--- config.mk ---
export PLATFORM = asap7
export DESIGN_NAME = mem_burst_arbiter
export DESIGN_NICKNAME = d
export VERILOG_FILES = /design/src/rtl/burst_types.sv /design/src/rtl/line_burst_buffer.sv /design/src/rtl/mem_burst_arbiter.sv
export SDC_FILE = /design/constraint.sdc
export NUM_CORES = 1
export LEC_CHECK = 0
export ABC_AREA = 1
export BUFFER_PORTS_ARGS = -buffer_cell BUFx2_ASAP7_75t_R
export CAP_MARGIN = 15
export CORE_AREA = 1 1 33.2 33.4
export CORNER = BC
export DETAILED_ROUTE_END_ITERATION = 7
export DIE_AREA = 0 0 34.2 34.4
export PLACE_DENSITY = 0.71
export SLEW_MARGIN = 10
export SYNTH_ARGS = -nofsm -noshare
export SYNTH_HDL_FRONTEND = slang
export SYNTH_HIERARCHICAL = 1
export SYNTH_MINIMUM_KEEP_SIZE = 0
export SYNTH_SLANG_ARGS = --single-unit
export TNS_END_PERCENT = 30
--- constraint.sdc ---
# times in ps, capacitances in fF
create_clock -name clk -period 250 [get_ports clk]
set_clock_uncertainty 10 [all_clocks]
set_input_delay 12.5 -clock clk [delete_from_list [all_inputs] [get_ports clk]]
set_output_delay 12.5 -clock clk [all_outputs]
set_load 2 [all_outputs]
--- src/rtl/burst_types.sv ---
`default_nettype none
// ============================================================================
// Module      : burst_types (package)
// Description : Shared types and default geometry for the cache-to-memory
//               burst arbiter: line/beat widths, beat count and the arbiter
//               state encoding.
// Revision    : 1.0 - initial release
// ============================================================================
package burst_types;

  // Default geometry: one 256-bit cache line moved as four 64-bit beats.
  localparam int c_LINE_W  = 256;
  localparam int c_BURST_W = 64;
  localparam int c_BEATS   = 4;

  typedef enum logic [2:0] {
    IDLE = 3'd0,
    I_RD = 3'd1,
    D_RD = 3'd2,
    D_WR = 3'd3,
    DONE = 3'd4
  } burst_state_e;

endpackage
`default_nettype wire

--- src/rtl/line_burst_buffer.sv ---
`default_nettype none
// ============================================================================
// Module      : line_burst_buffer
// Description : Beat counter plus line assembly (read) and disassembly
//               (write) registers. Read beats are stored into the slot
//               selected by the counter; the write line is presented one beat
//               at a time. The counter wraps to zero after the last beat.
// Ports       : clk, reset_n  - clock, async active-low reset
//               i_load_wr     - capture i_wline as the line to write
//               i_wline       - writeback line
//               i_rd_beat     - store i_rbeat into current slot, advance
//               i_wr_beat     - current write beat accepted, advance
//               i_rbeat       - incoming read beat
//               o_rline       - assembled read line (held until overwritten)
//               o_wbeat       - write beat selected by the counter
//               o_last        - counter is at the final beat
// Revision    : 1.0 - initial release
// ============================================================================
module line_burst_buffer
  import burst_types::*;
#(
  parameter int LINE_W  = c_LINE_W,
  parameter int BURST_W = c_BURST_W,
  parameter int BEATS   = c_BEATS
) (
  input  logic               clk,
  input  logic               reset_n,
  input  logic               i_load_wr,
  input  logic [LINE_W-1:0]  i_wline,
  input  logic               i_rd_beat,
  input  logic               i_wr_beat,
  input  logic [BURST_W-1:0] i_rbeat,
  output logic [LINE_W-1:0]  o_rline,
  output logic [BURST_W-1:0] o_wbeat,
  output logic               o_last
);

  localparam int CNT_W = (BEATS > 1) ? $clog2(BEATS) : 1;

  logic [CNT_W-1:0]  r_cnt;
  logic [LINE_W-1:0] r_rline;
  logic [LINE_W-1:0] r_wline;
  logic              w_last;

  assign w_last = (r_cnt == CNT_W'(BEATS - 1));

  always_ff @(posedge clk or negedge reset_n) begin
    if (!reset_n) begin
      r_cnt   <= '0;
      r_rline <= '0;
      r_wline <= '0;
    end else begin
      if (i_load_wr) begin
        r_wline <= i_wline;
      end
      if (i_rd_beat) begin
        r_rline[int'(r_cnt) * BURST_W +: BURST_W] <= i_rbeat;
      end
      if (i_rd_beat || i_wr_beat) begin
        // Explicit clear keeps the wrap correct even if BEATS is not a power of two.
        r_cnt <= w_last ? '0 : r_cnt + CNT_W'(1);
      end
    end
  end

  assign o_rline = r_rline;
  assign o_wbeat = r_wline[int'(r_cnt) * BURST_W +: BURST_W];
  assign o_last  = w_last;

endmodule
`default_nettype wire

--- src/rtl/mem_burst_arbiter.sv ---
`default_nettype none
// ============================================================================
// Module      : mem_burst_arbiter
// Description : Arbitrates icache line reads and dcache line reads/writebacks
//               onto a single burst memory port. Ties are broken in favour of
//               the port not granted last; a dcache read+write is a write.
// Ports       : clk, reset_n             - clock, async active-low reset
//               i_read, i_addr           - icache line read request
//               i_rdata, i_resp          - icache line and completion pulse
//               d_read, d_write, d_addr, d_wdata - dcache request
//               d_rdata, d_resp          - dcache line and completion pulse
//               mem_read, mem_write, mem_addr, mem_wdata - memory burst
//               mem_rdata, mem_resp      - memory beat data / handshake
// Revision    : 1.0 - initial release
// ============================================================================
module mem_burst_arbiter
  import burst_types::*;
#(
  parameter int LINE_W  = c_LINE_W,
  parameter int BURST_W = c_BURST_W,
  parameter int BEATS   = c_BEATS
) (
  input  logic               clk,
  input  logic               reset_n,
  input  logic               i_read,
  input  logic [31:0]        i_addr,
  output logic [LINE_W-1:0]  i_rdata,
  output logic               i_resp,
  input  logic               d_read,
  input  logic               d_write,
  input  logic [31:0]        d_addr,
  input  logic [LINE_W-1:0]  d_wdata,
  output logic [LINE_W-1:0]  d_rdata,
  output logic               d_resp,
  output logic               mem_read,
  output logic               mem_write,
  output logic [31:0]        mem_addr,
  output logic [BURST_W-1:0] mem_wdata,
  input  logic [BURST_W-1:0] mem_rdata,
  input  logic               mem_resp
);

  burst_state_e r_state;
  logic         r_last_d;     // 1: dcache was granted last, 0: icache
  logic [31:0]  r_addr;
  logic         r_mem_read;
  logic         r_mem_write;
  logic         r_i_resp;
  logic         r_d_resp;

  logic              w_d_req;
  logic              w_pick_d;
  logic              w_pick_i;
  logic              w_load_wr;
  logic              w_rd_beat;
  logic              w_wr_beat;
  logic              w_last;
  logic [LINE_W-1:0] w_rline;
  logic              w_unused_addr;

  // Line-aligned addressing: the low offset bits never reach memory.
  assign w_unused_addr = &{1'b0, i_addr[4:0], d_addr[4:0]};

  assign w_d_req  = d_read | d_write;
  // dcache wins when alone, or on a tie when icache had the last grant.
  assign w_pick_d = w_d_req && (!i_read || !r_last_d);
  assign w_pick_i = i_read && !w_pick_d;

  assign w_load_wr = (r_state == IDLE) && w_pick_d && d_write;
  assign w_rd_beat = mem_resp && ((r_state == I_RD) || (r_state == D_RD));
  assign w_wr_beat = mem_resp && (r_state == D_WR);

  always_ff @(posedge clk or negedge reset_n) begin
    if (!reset_n) begin
      r_state     <= IDLE;
      r_last_d    <= 1'b0;
      r_addr      <= '0;
      r_mem_read  <= 1'b0;
      r_mem_write <= 1'b0;
      r_i_resp    <= 1'b0;
      r_d_resp    <= 1'b0;
    end else begin
      r_i_resp <= 1'b0;
      r_d_resp <= 1'b0;
      case (r_state)
        IDLE: begin
          if (w_pick_d) begin
            r_addr   <= {d_addr[31:5], 5'b0};
            r_last_d <= 1'b1;
            if (d_write) begin
              r_state     <= D_WR;
              r_mem_write <= 1'b1;
            end else begin
              r_state    <= D_RD;
              r_mem_read <= 1'b1;
            end
          end else if (w_pick_i) begin
            r_addr     <= {i_addr[31:5], 5'b0};
            r_last_d   <= 1'b0;
            r_state    <= I_RD;
            r_mem_read <= 1'b1;
          end
        end
        I_RD, D_RD: begin
          if (mem_resp && w_last) begin
            r_state    <= DONE;
            r_mem_read <= 1'b0;
            r_i_resp   <= (r_state == I_RD);
            r_d_resp   <= (r_state == D_RD);
          end
        end
        D_WR: begin
          if (mem_resp && w_last) begin
            r_state     <= DONE;
            r_mem_write <= 1'b0;
            r_d_resp    <= 1'b1;
          end
        end
        // Requests still held here are deliberately ignored until IDLE.
        DONE:    r_state <= IDLE;
        default: r_state <= IDLE;
      endcase
    end
  end

  line_burst_buffer #(
    .LINE_W  (LINE_W),
    .BURST_W (BURST_W),
    .BEATS   (BEATS)
  ) u_buf (
    .clk       (clk),
    .reset_n   (reset_n),
    .i_load_wr (w_load_wr),
    .i_wline   (d_wdata),
    .i_rd_beat (w_rd_beat),
    .i_wr_beat (w_wr_beat),
    .i_rbeat   (mem_rdata),
    .o_rline   (w_rline),
    .o_wbeat   (mem_wdata),
    .o_last    (w_last)
  );

  assign i_rdata   = w_rline;
  assign d_rdata   = w_rline;
  assign i_resp    = r_i_resp;
  assign d_resp    = r_d_resp;
  assign mem_read  = r_mem_read;
  assign mem_write = r_mem_write;
  assign mem_addr  = r_addr;

endmodule
`default_nettype wire

Word level (Yosys, flattened, before mapping)

Cells that the tools add are included.

Add/sub/neg operators: 2
Multipliers: 0
Div/mod/pow operators: 0
Order comparisons: 0
Equality and inequality tests: 11
Shifts and indexed selects: 3
Muxes and demuxes: 24
Bitwise logic cells: 1
Reduce and logical (&&, ||, !) cells: 23

Operators with widths:

| operator                                                | number |
|---|---|
| bitwise mux 256 bit                                     | 1 |
| variable shift 64 x 33 -> 256 bit, first input constant | 1 |
| variable part select 256 x 9 -> 64 bit                  | 1 |
| variable part select 64 x 33 -> 256 bit                 | 1 |
| two-way mux 32 bit                                      | 2 |
| negator 8 -> 33 bit                                     | 1 |
| two-way mux 1 bit                                       | 13 |
| two-way mux 3 bit                                       | 3 |
| AND reduction 4 bit                                     | 2 |
| logical AND 1 bit                                       | 7 |
| equality test 3 x 2 -> 1 bit, second input constant     | 2 |
| != test 2 bit, second input constant                    | 3 |
| != test 3 bit, second input constant                    | 2 |
| one-hot mux 1 bit (2 select lines)                      | 3 |
| one-hot mux 3 bit (2 select lines)                      | 1 |
| nonzero test 2 bit                                      | 3 |
| != test 2 x 1 -> 1 bit, second input constant           | 2 |
| AND reduction 2 bit                                     | 2 |
| equality test 3 x 1 -> 1 bit, second input constant     | 1 |
| logical NOT 1 bit                                       | 3 |
| logical NOT 3 bit                                       | 1 |
| logical OR 1 bit                                        | 3 |
| OR reduction 3 bit                                      | 1 |
| adder 2 x 1 -> 2 bit, second input constant             | 1 |
| other kinds (4)                                         | 4 |

Flip-flop bits (word level): 554
Latch bits: 0
Memory bits (writable): 0
ROM bits: 0
Input bits: 390
Output and inout port bits: 612
Logic and storage cells: 74
Memories kept: 0

Logic depth before layout (Yosys ltp)

Gate-level depths: netlist of the first run.

Depth after elaboration: 8
Depth in mapped cells: 10

Hierarchy

The synthesis of the first run kept the hierarchy.

Modules (own cells, without submodules):

| module            | instances | cells each | area each (µm²) | seq. area each (µm²) |
|---|---|---|---|---|
| line_burst_buffer | 1         | 2,709      | 397.465         | 194.847 |
| mem_burst_arbiter | 1         | 465        | 49.310          | 13.268 |

Worst setup path before layout of the first run

No wires, ideal clock.

Path type: register to register
Start: register r_state[0]
End: register u_buf.r_rline[100], in the netlist u_buf/o_rline[100]
Setup time: 15.0 ps
Arrival time: 218.3 ps
Data required time: 225.0 ps
Path slack: 6.6 ps
Stages on the path, launching flop included: 10
Path buffers: 3
Clock period less this slack: 243.4 ps
Path through: DFFASRHQNx1 > INVx1 > NAND3x1 > AOI21x1 > BUFx3 > INVx1 > BUFx2 > BUFx2 > OAI21x1 > NAND2x1

Cells in the longest elaborated chain, start to end: 3

RTL lines:

| item                                                                                | line                    | source |
|---|---|---|
| from (decl)                                                                         | mem_burst_arbiter.sv:43 | `burst_state_e r_state;` |
| from (signal assigned)                                                              | mem_burst_arbiter.sv:75 | `r_state <= IDLE;` |
| from (signal assigned)                                                              | mem_burst_arbiter.sv:91 | `r_state <= D_WR;` |
| from (signal assigned)                                                              | mem_burst_arbiter.sv:94 | `r_state <= D_RD;` |
| equality test 3 x 1 -> 1 bit / equality test 3 x 2 -> 1 bit (equally long branches) | mem_burst_arbiter.sv:70 | `assign w_rd_beat = mem_resp && ((r_state == I_RD) \|\| (r_state == D_RD));` |
| logical OR 1 bit *                                                                  | mem_burst_arbiter.sv:70 |  |
| logical AND 1 bit *                                                                 | mem_burst_arbiter.sv:70 |  |
| via w_rd_beat                                                                       | mem_burst_arbiter.sv:55 | `logic w_rd_beat;` |
| to (signal, indexed assignment)                                                     | line_burst_buffer.sv:57 | `r_rline[int'(r_cnt) * BURST_W +: BURST_W] <= i_rbeat;` |
| to (decl)                                                                           | line_burst_buffer.sv:41 | `logic [LINE_W-1:0] r_rline;` |

The timed path passes the listed nets; every way through them passes the cells marked *.
A chain may end at the register's enable or synchronous reset.

Worst setup path after layout of the first run

Start: register u_buf.r_cnt[0]
End: output port mem_wdata[36]

Cells in the longest elaborated chain, start to end: 1

RTL lines:

| item                                   | line                    | source |
|---|---|---|
| from (decl)                            | line_burst_buffer.sv:40 | `logic [CNT_W-1:0] r_cnt;` |
| from (signal assigned)                 | line_burst_buffer.sv:61 | `r_cnt <= w_last ? '0 : r_cnt + CNT_W'(1);` |
| variable part select 256 x 9 -> 64 bit | line_burst_buffer.sv:67 | `assign o_wbeat = r_wline[int'(r_cnt) * BURST_W +: BURST_W];` |
| to (decl)                              | mem_burst_arbiter.sv:38 | `output logic [BURST_W-1:0] mem_wdata,` |

No other way between the ends.

==> results of run 1 <==
-- per-stage QoR --
stage,area [sq um],setup WS [ps]
2_1_floorplan,471,6.64
3_3_place_gp,534,5.54
3_5_place_dp,534,1.33
4_1_cts,622,-21.9
5_1_grt,716,-41.7
6_report,716,-33.4
-- where the power goes --
| group | switching, W | internal (W) | total, W |
|---|---|---|---|
| sequential | 0.00120 | 0.00543 | 0.00664 |
| combinational | 0.00869 | 0.00629 | 0.0150 |
| clock | 0.00129 | 0.00137 | 0.00266 |
| total | 0.0112 | 0.0131 | 0.0243 |
-- area by class of cell --
| cell class | instances | share of cell area, % |
|---|---|---|
| Tie cell | 554 | 3.38 |
| Timing Repair inverter | 1 | 0.0122 |
| Inverter | 365 | 2.26 |
| Timing Repair Buffer | 3309 | 35.9 |
| Sequential cell | 549 | 29.1 |
| Multi-Input combinational cell | 1788 | 26.4 |
| Clock buffer | 45 | 1.65 |
| Clock inverter | 9 | 0.183 |
| Tap cell | 298 | 1.21 |
-- Yosys cell counts --
| cell | n | area [sq um] |
|---|---|---|
| DFFASRHQNx1 | 549 | 208 |
| NOR2x1 | 549 | 48.0 |
| OAI21x1 | 418 | 48.8 |
| BUFx2 | 400 | 29.2 |
| INVx1 | 361 | 15.8 |
| NAND2x1 | 323 | 28.3 |
| AO21x1 | 257 | 22.5 |
| NAND3x1 | 195 | 31.3 |
| BUFx3 | 39 | 3.41 |
| OAI22x1 | 27 | 3.94 |
| BUFx6f | 19 | 2.77 |
| AOI21x1 | 5 | 0.583 |
| BUFx12f | 4 | 1.05 |
| BUFx4f | 3 | 0.350 |
| BUFx5 | 3 | 0.350 |
| INVx2 | 3 | 0.175 |
| NAND2x2 | 3 | 0.437 |
| NOR2x2 | 2 | 0.292 |
| TIEHIx1 | 2 | 0.0875 |
| XOR2x2 | 2 | 0.321 |
| AND2x2 | 1 | 0.0875 |
| AND3x1 | 1 | 0.0875 |
| AND4x1 | 1 | 0.102 |
| BUFx4 | 1 | 0.102 |
| INVx3 | 1 | 0.0729 |
| NAND3x2 | 1 | 0.292 |
| NOR3x1 | 1 | 0.160 |
| OA21x2 | 1 | 0.102 |
| OR4x1 | 1 | 0.102 |
| TIELOx1 | 1 | 0.0437 |
-- registers in the layout, indices dropped and copies added, names as in the netlist --
register       count
u_buf/r_wline    256
mem_addr          27
r_state            3
mem_read           1
d_resp             1
r_last_d           1
i_resp             1
u_buf/o_rline    256
mem_write          1
u_buf/r_cnt        2
-- final timing paths --
check                          startpoint                  to  slack [ps]  cells after the start
max                        u_buf/r_cnt[0]       mem_wdata[36]         -33                      8
min                            i_addr[17]        mem_addr[17]         -41                      5
max reg2reg                    r_state[2]        mem_addr[24]          -2                      9
min reg2reg                   mem_addr[8]         mem_addr[8]          30                      1
max in group asynchronous         reset_n  u_buf/r_wline[104]         105                      7
min in group asynchronous         reset_n  u_buf/o_rline[208]          -2                      6
-- cells by family (layout without fill, tap and decap cells) --
kind of cell	after synthesis	count (layout)	share of synthesized area, %
AO/OA/AOI/OAI	708	708	17.0
XOR/XNOR	2	2	0.0718
buffers and inverters	834	3729	11.9
flip-flops	549	549	46.6
other	3	554	0.0294
AND/OR/NAND/NOR	1078	1078	24.4
-- critical path: stages (launching register included) --
cell	delay, ps
DFFASRHQNx1	46
BUFx6f	22
INVx8	9
BUFx12f	16
BUFx16f	17
NOR2x2	8
OAI21x1	18
NAND2x1	16
BUFx3	19
-- timing repair --
item / CTS / global route
setup endpoints to repair: 66 / 275
setup buffers: 12 / 24
hold endpoints to repair: 1081 / 388
hold buffers: 955 / 1155
pin swaps: 2 / 29
cloned: 5 / 16
-- routing by layer --
layer	up-vias	track usage [%]	part of all wire (%)
M1	15900	-	-
M2	25200	30.4	25
M7	-	0	0.31
M6	22	0	0.081
M5	46	4.03	8.5
M3	6056	29.5	51
M4	1353	5.24	15
==> results.txt, run 1 <==
Post-DRT Antenna Nets = 0
WL M4 = 2960 um
overall power = 0.0243 W
Max Slew Vio Count = 0
Num CTS Buffers = 30
final setup vio count = 68
filler instances = 3846
total grt overflow = 0
first-pass GRT wire length = 20900 um
Final Instance Count excl. Fillers = 6918
CTS tree = built
Die Span Y = 34.4 um
Final Net Count = 6988
WL M2 = 5050 um
Startpoint Class = flip-flop
Seq/Total Area, Yosys = 46.6%
layout cell share with drive strength beyond 1 = 51.9%
final core occ = 69.4%
initial core utilization = 43.3%
Site Rows = 119
fin crit share = 113%
DR WL M3 = 10000 um
io pins = 1002
CTS max path bufs = 3
antenna cell count = 0
Arr. time, crit path = 261 ps
setup TNS = -1291 ps
nature of the critical path endpoint = output port
Die Footprint = 0.00118 sq mm
Mapped Area = 447 sq um
Setup CP Type = reg2out
largest net degree at the start of global routing = 68
drt first pass iters = 6
setup ws final = -33.4 ps
Worst slew margin = 46.8%
average wire per standard cell = 2.87 um
Critical Path Fanout Max = 5
DR iter-0 viols = 1226
Worst IR Drop VDD = 15.0 mV
DRC Markers = 0
final WL = 19800 um
Slew @ Worst Pin = 170 ps
multi-input logic area = 189 sq um
Syn. warnings = 33
worst-skew pair later-pin latency = 82 ps
Synth Instances = 3174
vias in the first global route = 35.0k
commonest cells after routing, fill and taps aside = BUFx2, DFFASRHQNx1, TIEHIx1
CTS clk-pin slew, worst paths = 15 ps
Netlist cell types = 30
IO buf count = 986
Hold Path Class = in2reg
violated checks = hold timing, setup timing
dpl hpwl = 10300 um
Vias/cell = 7.02
Placed Instances = 4699
Leak = 359 nW
CTS Root Buffer Type = BUFx8
post-synthesis area per instance = 0.141 sq um
fmax = 3530 MHz
CTS sink cnt = 549
hold slack = -40.6 ps
area grow syn2layout = 60.3%
Core Box Area = 0.00103 sq mm
DR vias = 48.6k
CTS H-tree depth = 1
routability cong. = 0.588
CP Data Required Time = 228 ps
power per cell area = 33900 mW/mm^2
Die Wd = 34.2 um
max_cap viols = 0
outcome = finished with violations
RSZ-0062 raised after global routing = true
gr usage total = 14.1%
Reg area = 208 sq um
flop and latch count out of synthesis = 549
Tmin final = 283 ps
Final Hold Violating Endpoints = 98
most common cell after layout, fill and taps aside = BUFx2
Note: power is estimated with default switching activity, not from simulation.
==> run 2, diff against run 1 <==
--- a/config.mk
+++ b/config.mk
@@ -12,7 +12,7 @@
 export CORNER = BC
 export DETAILED_ROUTE_END_ITERATION = 7
 export DIE_AREA = 0 0 34.2 34.4
-export PLACE_DENSITY = 0.71
+export PLACE_DENSITY = 0.72
 export SLEW_MARGIN = 10
 export SYNTH_ARGS = -nofsm -noshare
 export SYNTH_HDL_FRONTEND = slang
==> run 2 against run 1 <==
Compared with the run above:
- the run still ends with hold timing, setup timing unresolved
- utilization is 0.61 points lower
- count of clock-buffer cells in the layout is 8 lower
- register-to-register slack worse by 7 ps
- global-route usage is 0.13 points higher
- first-iteration DRC count is 4.7% higher
- non-clock buffer count is 26 lower
- worst hold slack worse by 1.1 ps
- die area stayed put
- wire length is 1.1% higher
- cell area is 0.88% lower
- largest power group unchanged
==> results.txt, run 2 (synthesis gave the netlist of run 1 again) <==
outcome = finished with violations
violated checks = hold timing, setup timing
Arr. time, crit path = 266 ps (+5 ps)
Top delay family on crit path = buffers and inverters
initial core utilization = 43.3% (unchanged)
hold slack = -41.7 ps (-1.11 ps)
Final Hold Violating Endpoints = 102 (+4.1%)
final WL = 20000 um (+1.1%)
Slowest-stage cell, CP = DFFASRHQNx1
Die Wd = 34.2 um (unchanged)
Num CTS Buffers = 29 (-3.3%)
Placed Instances = 4688 (-0.23%)
layout cell share with drive strength beyond 1 = 51.5% (-0.46 points)
Worst Setup SP = u_buf/r_cnt[0]
area grow syn2layout = 58.9%
Worst Hold Launch = i_addr[21]
CTS max path bufs = 3 (unchanged)
first-pass GRT wire length = 21100 um (+0.79%)
Worst Hold Depth = 5 (unchanged)
gr usage total = 14.2% (+0.13 points)
Die Span Y = 34.4 um (unchanged)
Tmin final = 288 ps (+4.58 ps)
most common cell after layout, fill and taps aside = BUFx2
Leak = 352 nW (-1.8%)
Reg area = 208 sq um (unchanged)
CTS tree = built
Crit path largest cell delay = 46 ps (about the same)
setup ws final = -38.0 ps (-4.58 ps)
antenna cell count = 0 (unchanged)
CTS H-tree depth = 1 (unchanged)
IO buf count = 986 (unchanged)
total grt overflow = 0 (unchanged)
final instance area = 710 sq um (-0.88%)
Post-DRT Antenna Nets = 0 (unchanged)
WP buf/inv = 5 (unchanged)
DRC Markers = 0 (unchanged)
Worst slew margin = 28.0% (-19 points)
Final Net Count = 6961 (-0.39%)
RSZ-0062 raised after global routing = true
Worst Reg-to-Reg Cells = 7 (-2)
average wire per standard cell = 2.91 um (+1.5%)
Post-DP Area = 532 sq um (-0.42%)
Vias/cell = 7.03 (+0.16%)
fmax = 3470 MHz (-1.6%)
nature of the critical path endpoint = output port
CP Data Required Time = 228 ps (about the same)
Site Rows = 119 (unchanged)
vias in the first global route = 35.1k (+0.37%)
worst-skew pair later-pin latency = 84 ps (+2 ps)
dpl hpwl = 10200 um (-1.1%)
CTS clk-pin slew, worst paths = 16 ps (about the same)
Critical Path Fanout Max = 21 (+16)
worst r2r src = r_state[2]
Startpoint Class = flip-flop
Core Box Area = 0.00103 sq mm (unchanged)
Max Slew Vio Count = 0 (unchanged)
power per cell area = 33600 mW/mm^2 (-0.95%)
final setup vio count = 98 (+44%)
Place WS = 13.4 ps (+12.1 ps)
filler instances = 3776 (-1.8%)
max_cap viols = 0 (unchanged)
routability cong. = 0.599 (+1.9%)
drt first pass iters = 6 (unchanged)
Worst IR Drop VDD = 15.0 mV (-0.53%)
fin crit share = 115% (+1.8 points)
multi-input logic area = 188 sq um (-0.53%)
CTS sink cnt = 549 (unchanged)
DR iter-0 viols = 1284 (+4.7%)
Setup CP Type = reg2out
Hold Path Class = in2reg
commonest cells after routing, fill and taps aside = BUFx2, DFFASRHQNx1, TIEHIx1
io pins = 1002 (unchanged)
most used cell, CP = BUFx6f
critical path depth = 8 (unchanged)
DR vias = 48.4k (-0.25%)
cell chain of the critical path = BUFx6f -> BUFx6f -> INVx8 -> BUFx12f -> NOR2x1 -> OAI21x1 -> NAND2x1 -> BUFx3
Slew @ Worst Pin = 230 ps (+60.1 ps)
largest net degree at the start of global routing = 62 (-8.8%)
Die Footprint = 0.00118 sq mm (unchanged)
Final Instance Count excl. Fillers = 6890 (-0.40%)
CTS Root Buffer Type = BUFx8
==> run 2: cell types whose count changed in the layout (fill, tap and decap cells not counted), sizes merged <==
cell,delta
INV,+6
BUF,-34
==> run 2: power breakdown <==
part	internal, W	switching [W]	leakage, nW
sequential	0.00543	0.00120	62.3
clock	0.00119	0.00129	11.0
combinational	0.00605	0.00867	279
==> run 2: final cells by class <==
type / count / share of cell area, %
Clock buffer: 37 / 1.43
Clock inverter: 15 / 0.251
Inverter: 365 / 2.28
Multi-Input combinational cell: 1788 / 26.4
Sequential cell: 549 / 29.3
Tap cell: 298 / 1.22
Tie cell: 554 / 3.41
Timing Repair Buffer: 3283 / 35.6
Timing Repair inverter: 1 / 0.0205
==> run 2: final timing paths <==
path	slack (ps)	endpoint
min in group asynchronous	6	u_buf/o_rline[14]
setup / recovery	-38	mem_wdata[54]
hold / removal	-42	mem_addr[21]
setup reg to reg	-9	u_buf/r_wline[35]
max in group asynchronous	87	mem_addr[26]
hold reg to reg	28	r_last_d
==> run 2: worst register-to-register path: stages (launching register included) <==
cell and delay (ps):
DFFASRHQNx1 55, BUFx3 25, NAND3x2 22, NOR2x2 17, BUFx6f 21, BUFx3 49, NOR2x1 24, AO21x1 19
==> run 2: repair_timing <==
action / CTS / global route
setup endpoints to repair: 64 / 130
hold endpoints to repair: 1098 / 367
gates resized for setup: 103 / 80
setup buffers: 10 / 12
pin swaps: 10 / 39
hold buffers: 957 / 1151
gates cloned: 19 / 2
==> run 2: routing by layer <==
layer / global-route usage (%) / up-vias / wire length, um
M1: - / 15900 / -
M2: 30.6 / 24900 / 4960
M3: 29.8 / 6219 / 10200
M4: 5.00 / 1377 / 3010
M5: 4.29 / 38 / 1810
M6: 0 / 8 / 36
M7: 0 / - / 31
==> run 2: through the flow <==
step / hold WS [ps] / util, % / TNS (ps) / power [W]
5_1_grt: -45.6 / 68.8 / -2836 / 0.0242
3_5_place_dp: 4.63 / 51.5 / 0 / 0.0186
2_1_floorplan: -14.4 / - / 0 / 0.0158
4_1_cts: -78.2 / 60.2 / -1312 / 0.0220
3_3_place_gp: 5.82 / 51.5 / 0 / 0.0185
6_report: -41.7 / 68.8 / -1818 / 0.0238
==> run 3, diff against run 2 <==
--- a/config.mk
+++ b/config.mk
@@ -5,14 +5,13 @@
 export SDC_FILE = /design/constraint.sdc
 export NUM_CORES = 1
 export LEC_CHECK = 0
-export ABC_AREA = 1
 export BUFFER_PORTS_ARGS = -buffer_cell BUFx2_ASAP7_75t_R
 export CAP_MARGIN = 15
-export CORE_AREA = 1 1 33.2 33.4
+export CORE_AREA = 1 1 33.7 33.9
 export CORNER = BC
 export DETAILED_ROUTE_END_ITERATION = 7
-export DIE_AREA = 0 0 34.2 34.4
-export PLACE_DENSITY = 0.72
+export DIE_AREA = 0 0 34.7 34.9
+export PLACE_DENSITY = 0.65
 export SLEW_MARGIN = 10
 export SYNTH_ARGS = -nofsm -noshare
 export SYNTH_HDL_FRONTEND = slang
==> run 3 against run 2 <==
Compared with the run above:
- the run still ends with hold timing, setup timing unresolved
- worst hold slack improved by 4.1 ps
- register-to-register slack got worse by 5 ps
- maximum frequency fell by 1.2%
- sequential share of layout area rose by 3.1 points
- first-iteration DRC count rose by 2.6%
- critical path depth fell by 2
- critical endpoint is now mem_wdata[55]
==> results.txt, run 3 <==
filler instances = 4398 (+16%)
Reg area = 208 sq um (unchanged)
Crit path largest cell delay = 47 ps (about the same)
Critical Path Fanout Max = 23 (+9.5%)
CP Data Required Time = 228 ps (about the same)
total grt overflow = 0 (unchanged)
vias in the first global route = 32.1k (-8.6%)
Final Net Count = 6448 (-7.4%)
outcome = finished with violations
Hold Path Class = in2reg
antenna cell count = 0 (unchanged)
DRC Markers = 0 (unchanged)
power per cell area = 34800 mW/mm^2 (+3.7%)
IO buf count = 986 (unchanged)
Synth area leaders = DFFASRHQNx1, AO21x1, BUFx2
Max Slew Vio Count = 0 (unchanged)
final setup vio count = 104 (+6.1%)
routability cong. = 0.587 (-2.0%)
Seq/Total Area, Yosys = 51.8% (+5.2 points)
area grow syn2layout = 60.0%
CTS H-tree depth = 1 (unchanged)
r2r setup slk = -15 ps (-5 ps)
Slowest-stage cell, CP = DFFASRHQNx1
Die Wd = 34.7 um (+1.5%)
share of the synthesized area in the top cell type = 51.8% (+5.2 points)
layout cell share with drive strength beyond 1 = 57.3% (+5.8 points)
first-pass GRT wire length = 19000 um (-9.6%)
Worst Reg-to-Reg Cells = 6 (-1)
CTS Root Buffer Type = BUFx8
setup ws final = -41.4 ps (-3.36 ps)
flop and latch count out of synthesis = 549 (unchanged)
count leader, synth = DFFASRHQNx1
most common cell after layout, fill and taps aside = BUFx2
Slew @ Worst Pin = 158 ps (-72.7 ps)
Netlist cell types = 31 (+3.3%)
Final Hold Violating Endpoints = 117 (+15%)
fin crit share = 117% (+1.3 points)
WP buf/inv = 3 (-2)
hold slack = -37.5 ps (+4.13 ps)
CTS max path bufs = 3 (unchanged)
gr usage total = 12.4% (-1.8 points)
largest net degree at the start of global routing = 57 (-8.1%)
initial core utilization = 37.6% (-5.7 points)
Yosys top cell by area = DFFASRHQNx1
Num CTS Buffers = 29 (unchanged)
Leak = 320 nW (-9.1%)
Async SR Flop Fraction = 100% (unchanged)
multi-input logic area = 140 sq um (-25%)
WL M2 = 4580 um (-7.7%)
critical path depth = 6 (-2)
worst-skew pair later-pin latency = 77 ps (-7 ps)
Arr. time, crit path = 269 ps (+3 ps)
final WL = 16100 um (-20%)
setup TNS = -2296 ps (-477 ps)
WL M4 = 2660 um (-12%)
Die Span Y = 34.9 um (+1.5%)
Vias/cell = 6.78 (-3.6%)
CTS sink cnt = 549 (unchanged)
Startpoint Class = flip-flop
Post-synth top cells = DFFASRHQNx1, AO21x1, BUFx2, INVx1, NOR2x1
CTS tree = built
Worst slew margin = 50.7% (+23 points)
drt first pass iters = 4 (-2)
io pins = 1002 (unchanged)
Top delay family on crit path = buffers and inverters
Mapped Area = 402 sq um (-10%)
DR iter-0 viols = 1317 (+2.6%)
Site Rows = 121 (+1.7%)
Core Box Area = 0.00107 sq mm (+3.4%)
Syn. warnings = 33 (unchanged)
dominant synthesized flop cell = DFFASRHQNx1
nature of the critical path endpoint = output port
CTS clk-pin slew, worst paths = 16 ps (about the same)
Setup CP Type = reg2out
cell chain of the critical path = BUFx10 -> BUFx12f -> OR2x2 -> OAI21x1 -> AO21x2 -> BUFx2
violated checks = hold timing, setup timing
post-synthesis area per instance = 0.140 sq um (-0.64%)
Synth Instances = 2871 (-9.5%)
Worst IR Drop VDD = 23.3 mV (+56%)
Die Footprint = 0.00121 sq mm (+2.9%)
RSZ-0062 raised after global routing = true
DR vias = 43.2k (-11%)
Post-DRT Antenna Nets = 0 (unchanged)
fmax = 3430 MHz (-1.2%)
DR WL M3 = 8000 um (-22%)
commonest cells after routing, fill and taps aside = BUFx2, DFFASRHQNx1, TIEHIx1
average wire per standard cell = 2.53 um (-13%)
max_cap viols = 0 (unchanged)
Worst Hold Depth = 4 (-1)
Tmin final = 291 ps (+3.36 ps)
dpl hpwl = 9550 um (-6.7%)
## run 3: cell types whose count changed after synthesis, moves of 27 or more
| cell | delta |
|---|---|
| NAND3x1 | -195 |
| OR4x1 | +63 |
| AND4x1 | +63 |
| OR3x1 | +65 |
| OAI22x1 | -27 |
| NOR2x1 | -225 |
| AO21x1 | +201 |
| NAND2x1 | -231 |
| OA21x2 | +157 |
| OAI21x1 | -353 |
| OR2x2 | +66 |
| OA211x2 | +92 |
## run 3: repair_timing
item / 4_1_cts / 5_1_grt
gates resized for setup: 22 / 24
gates cloned: 2 / 3
setup buffers: 3 / 2
endpoints found under the hold margin: 1098 / 370
hold buffers: 887 / 1067
endpoints found under the setup margin: 64 / 147
pin swaps: 0 / 2
## run 3: final timing paths
kind / from / endpoint
max: u_buf/r_cnt[0] / mem_wdata[55]
min: d_wdata[131] / u_buf/r_wline[131]
max reg2reg: r_state[1] / u_buf/r_wline[225]
min reg2reg: mem_write / mem_write
max in group asynchronous: reset_n / u_buf/o_rline[96]
min in group asynchronous: reset_n / u_buf/o_rline[110]
## run 3: where the power goes
| part | internal (W) | total (W) | switching (W) | leakage (nW) |
|---|---|---|---|---|
| sequential | 0.00574 | 0.00687 | 0.00113 | 64.1 |
| clock | 0.00127 | 0.00250 | 0.00123 | 11.6 |
| combinational | 0.00630 | 0.0130 | 0.00671 | 245 |
| total | 0.0133 | 0.0224 | 0.00906 | 320 |
## run 3: cell families after synthesis
logic type	after synthesis	share of synthesized area, %
XOR/XNOR	3	0.120
other	3	0.0327
AO/OA/AOI/OAI	798	19.2
flip-flops	549	51.8
AND/OR/NAND/NOR	686	15.5
buffers and inverters	832	13.3
## run 3: per-layer routing
| metal | GRT usage [%] | share of wire, % |
|---|---|---|
| M2 | 28.2 | 28 |
| M3 | 24.9 | 50 |
| M4 | 4.59 | 17 |
| M5 | 3.62 | 5.5 |
| M6 | 0 | 0.025 |
| M7 | 0 | 0.043 |
## run 3: worst min-delay path: stages
cell	delay, ps
BUFx2	11
BUFx2	12
BUFx2	12
AO21x1	13
## run 3: area by class of cell
class / count / share of cell area [%]
inverter: 359 / 2.46
timing repair buffer: 3077 / 36.2
timing repair inverter: 1 / 0.00908
sequential: 549 / 32.4
clock inverter: 10 / 0.245
multi-input combinational: 1487 / 21.8
clock buffer: 41 / 1.70
tap: 303 / 1.38
tie: 554 / 3.77
## run 3: through the flow
stage / util (%) / std cells / worst slack [ps] / instance area, sq um / power, W
after CTS: 52.7 / 5307 / -33.5 / 562 / 0.0213
after global placement: 45.3 / 4364 / 10.1 / 484 / 0.0183
after floorplan: - / 3422 / 20.2 / 426 / 0.0156
after detailed placement: 45.3 / 4364 / 9.09 / 484 / 0.0184
final: 60.2 / 6381 / -41.4 / 643 / 0.0224
after global routing: 60.2 / 6381 / -50.5 / 643 / 0.0229
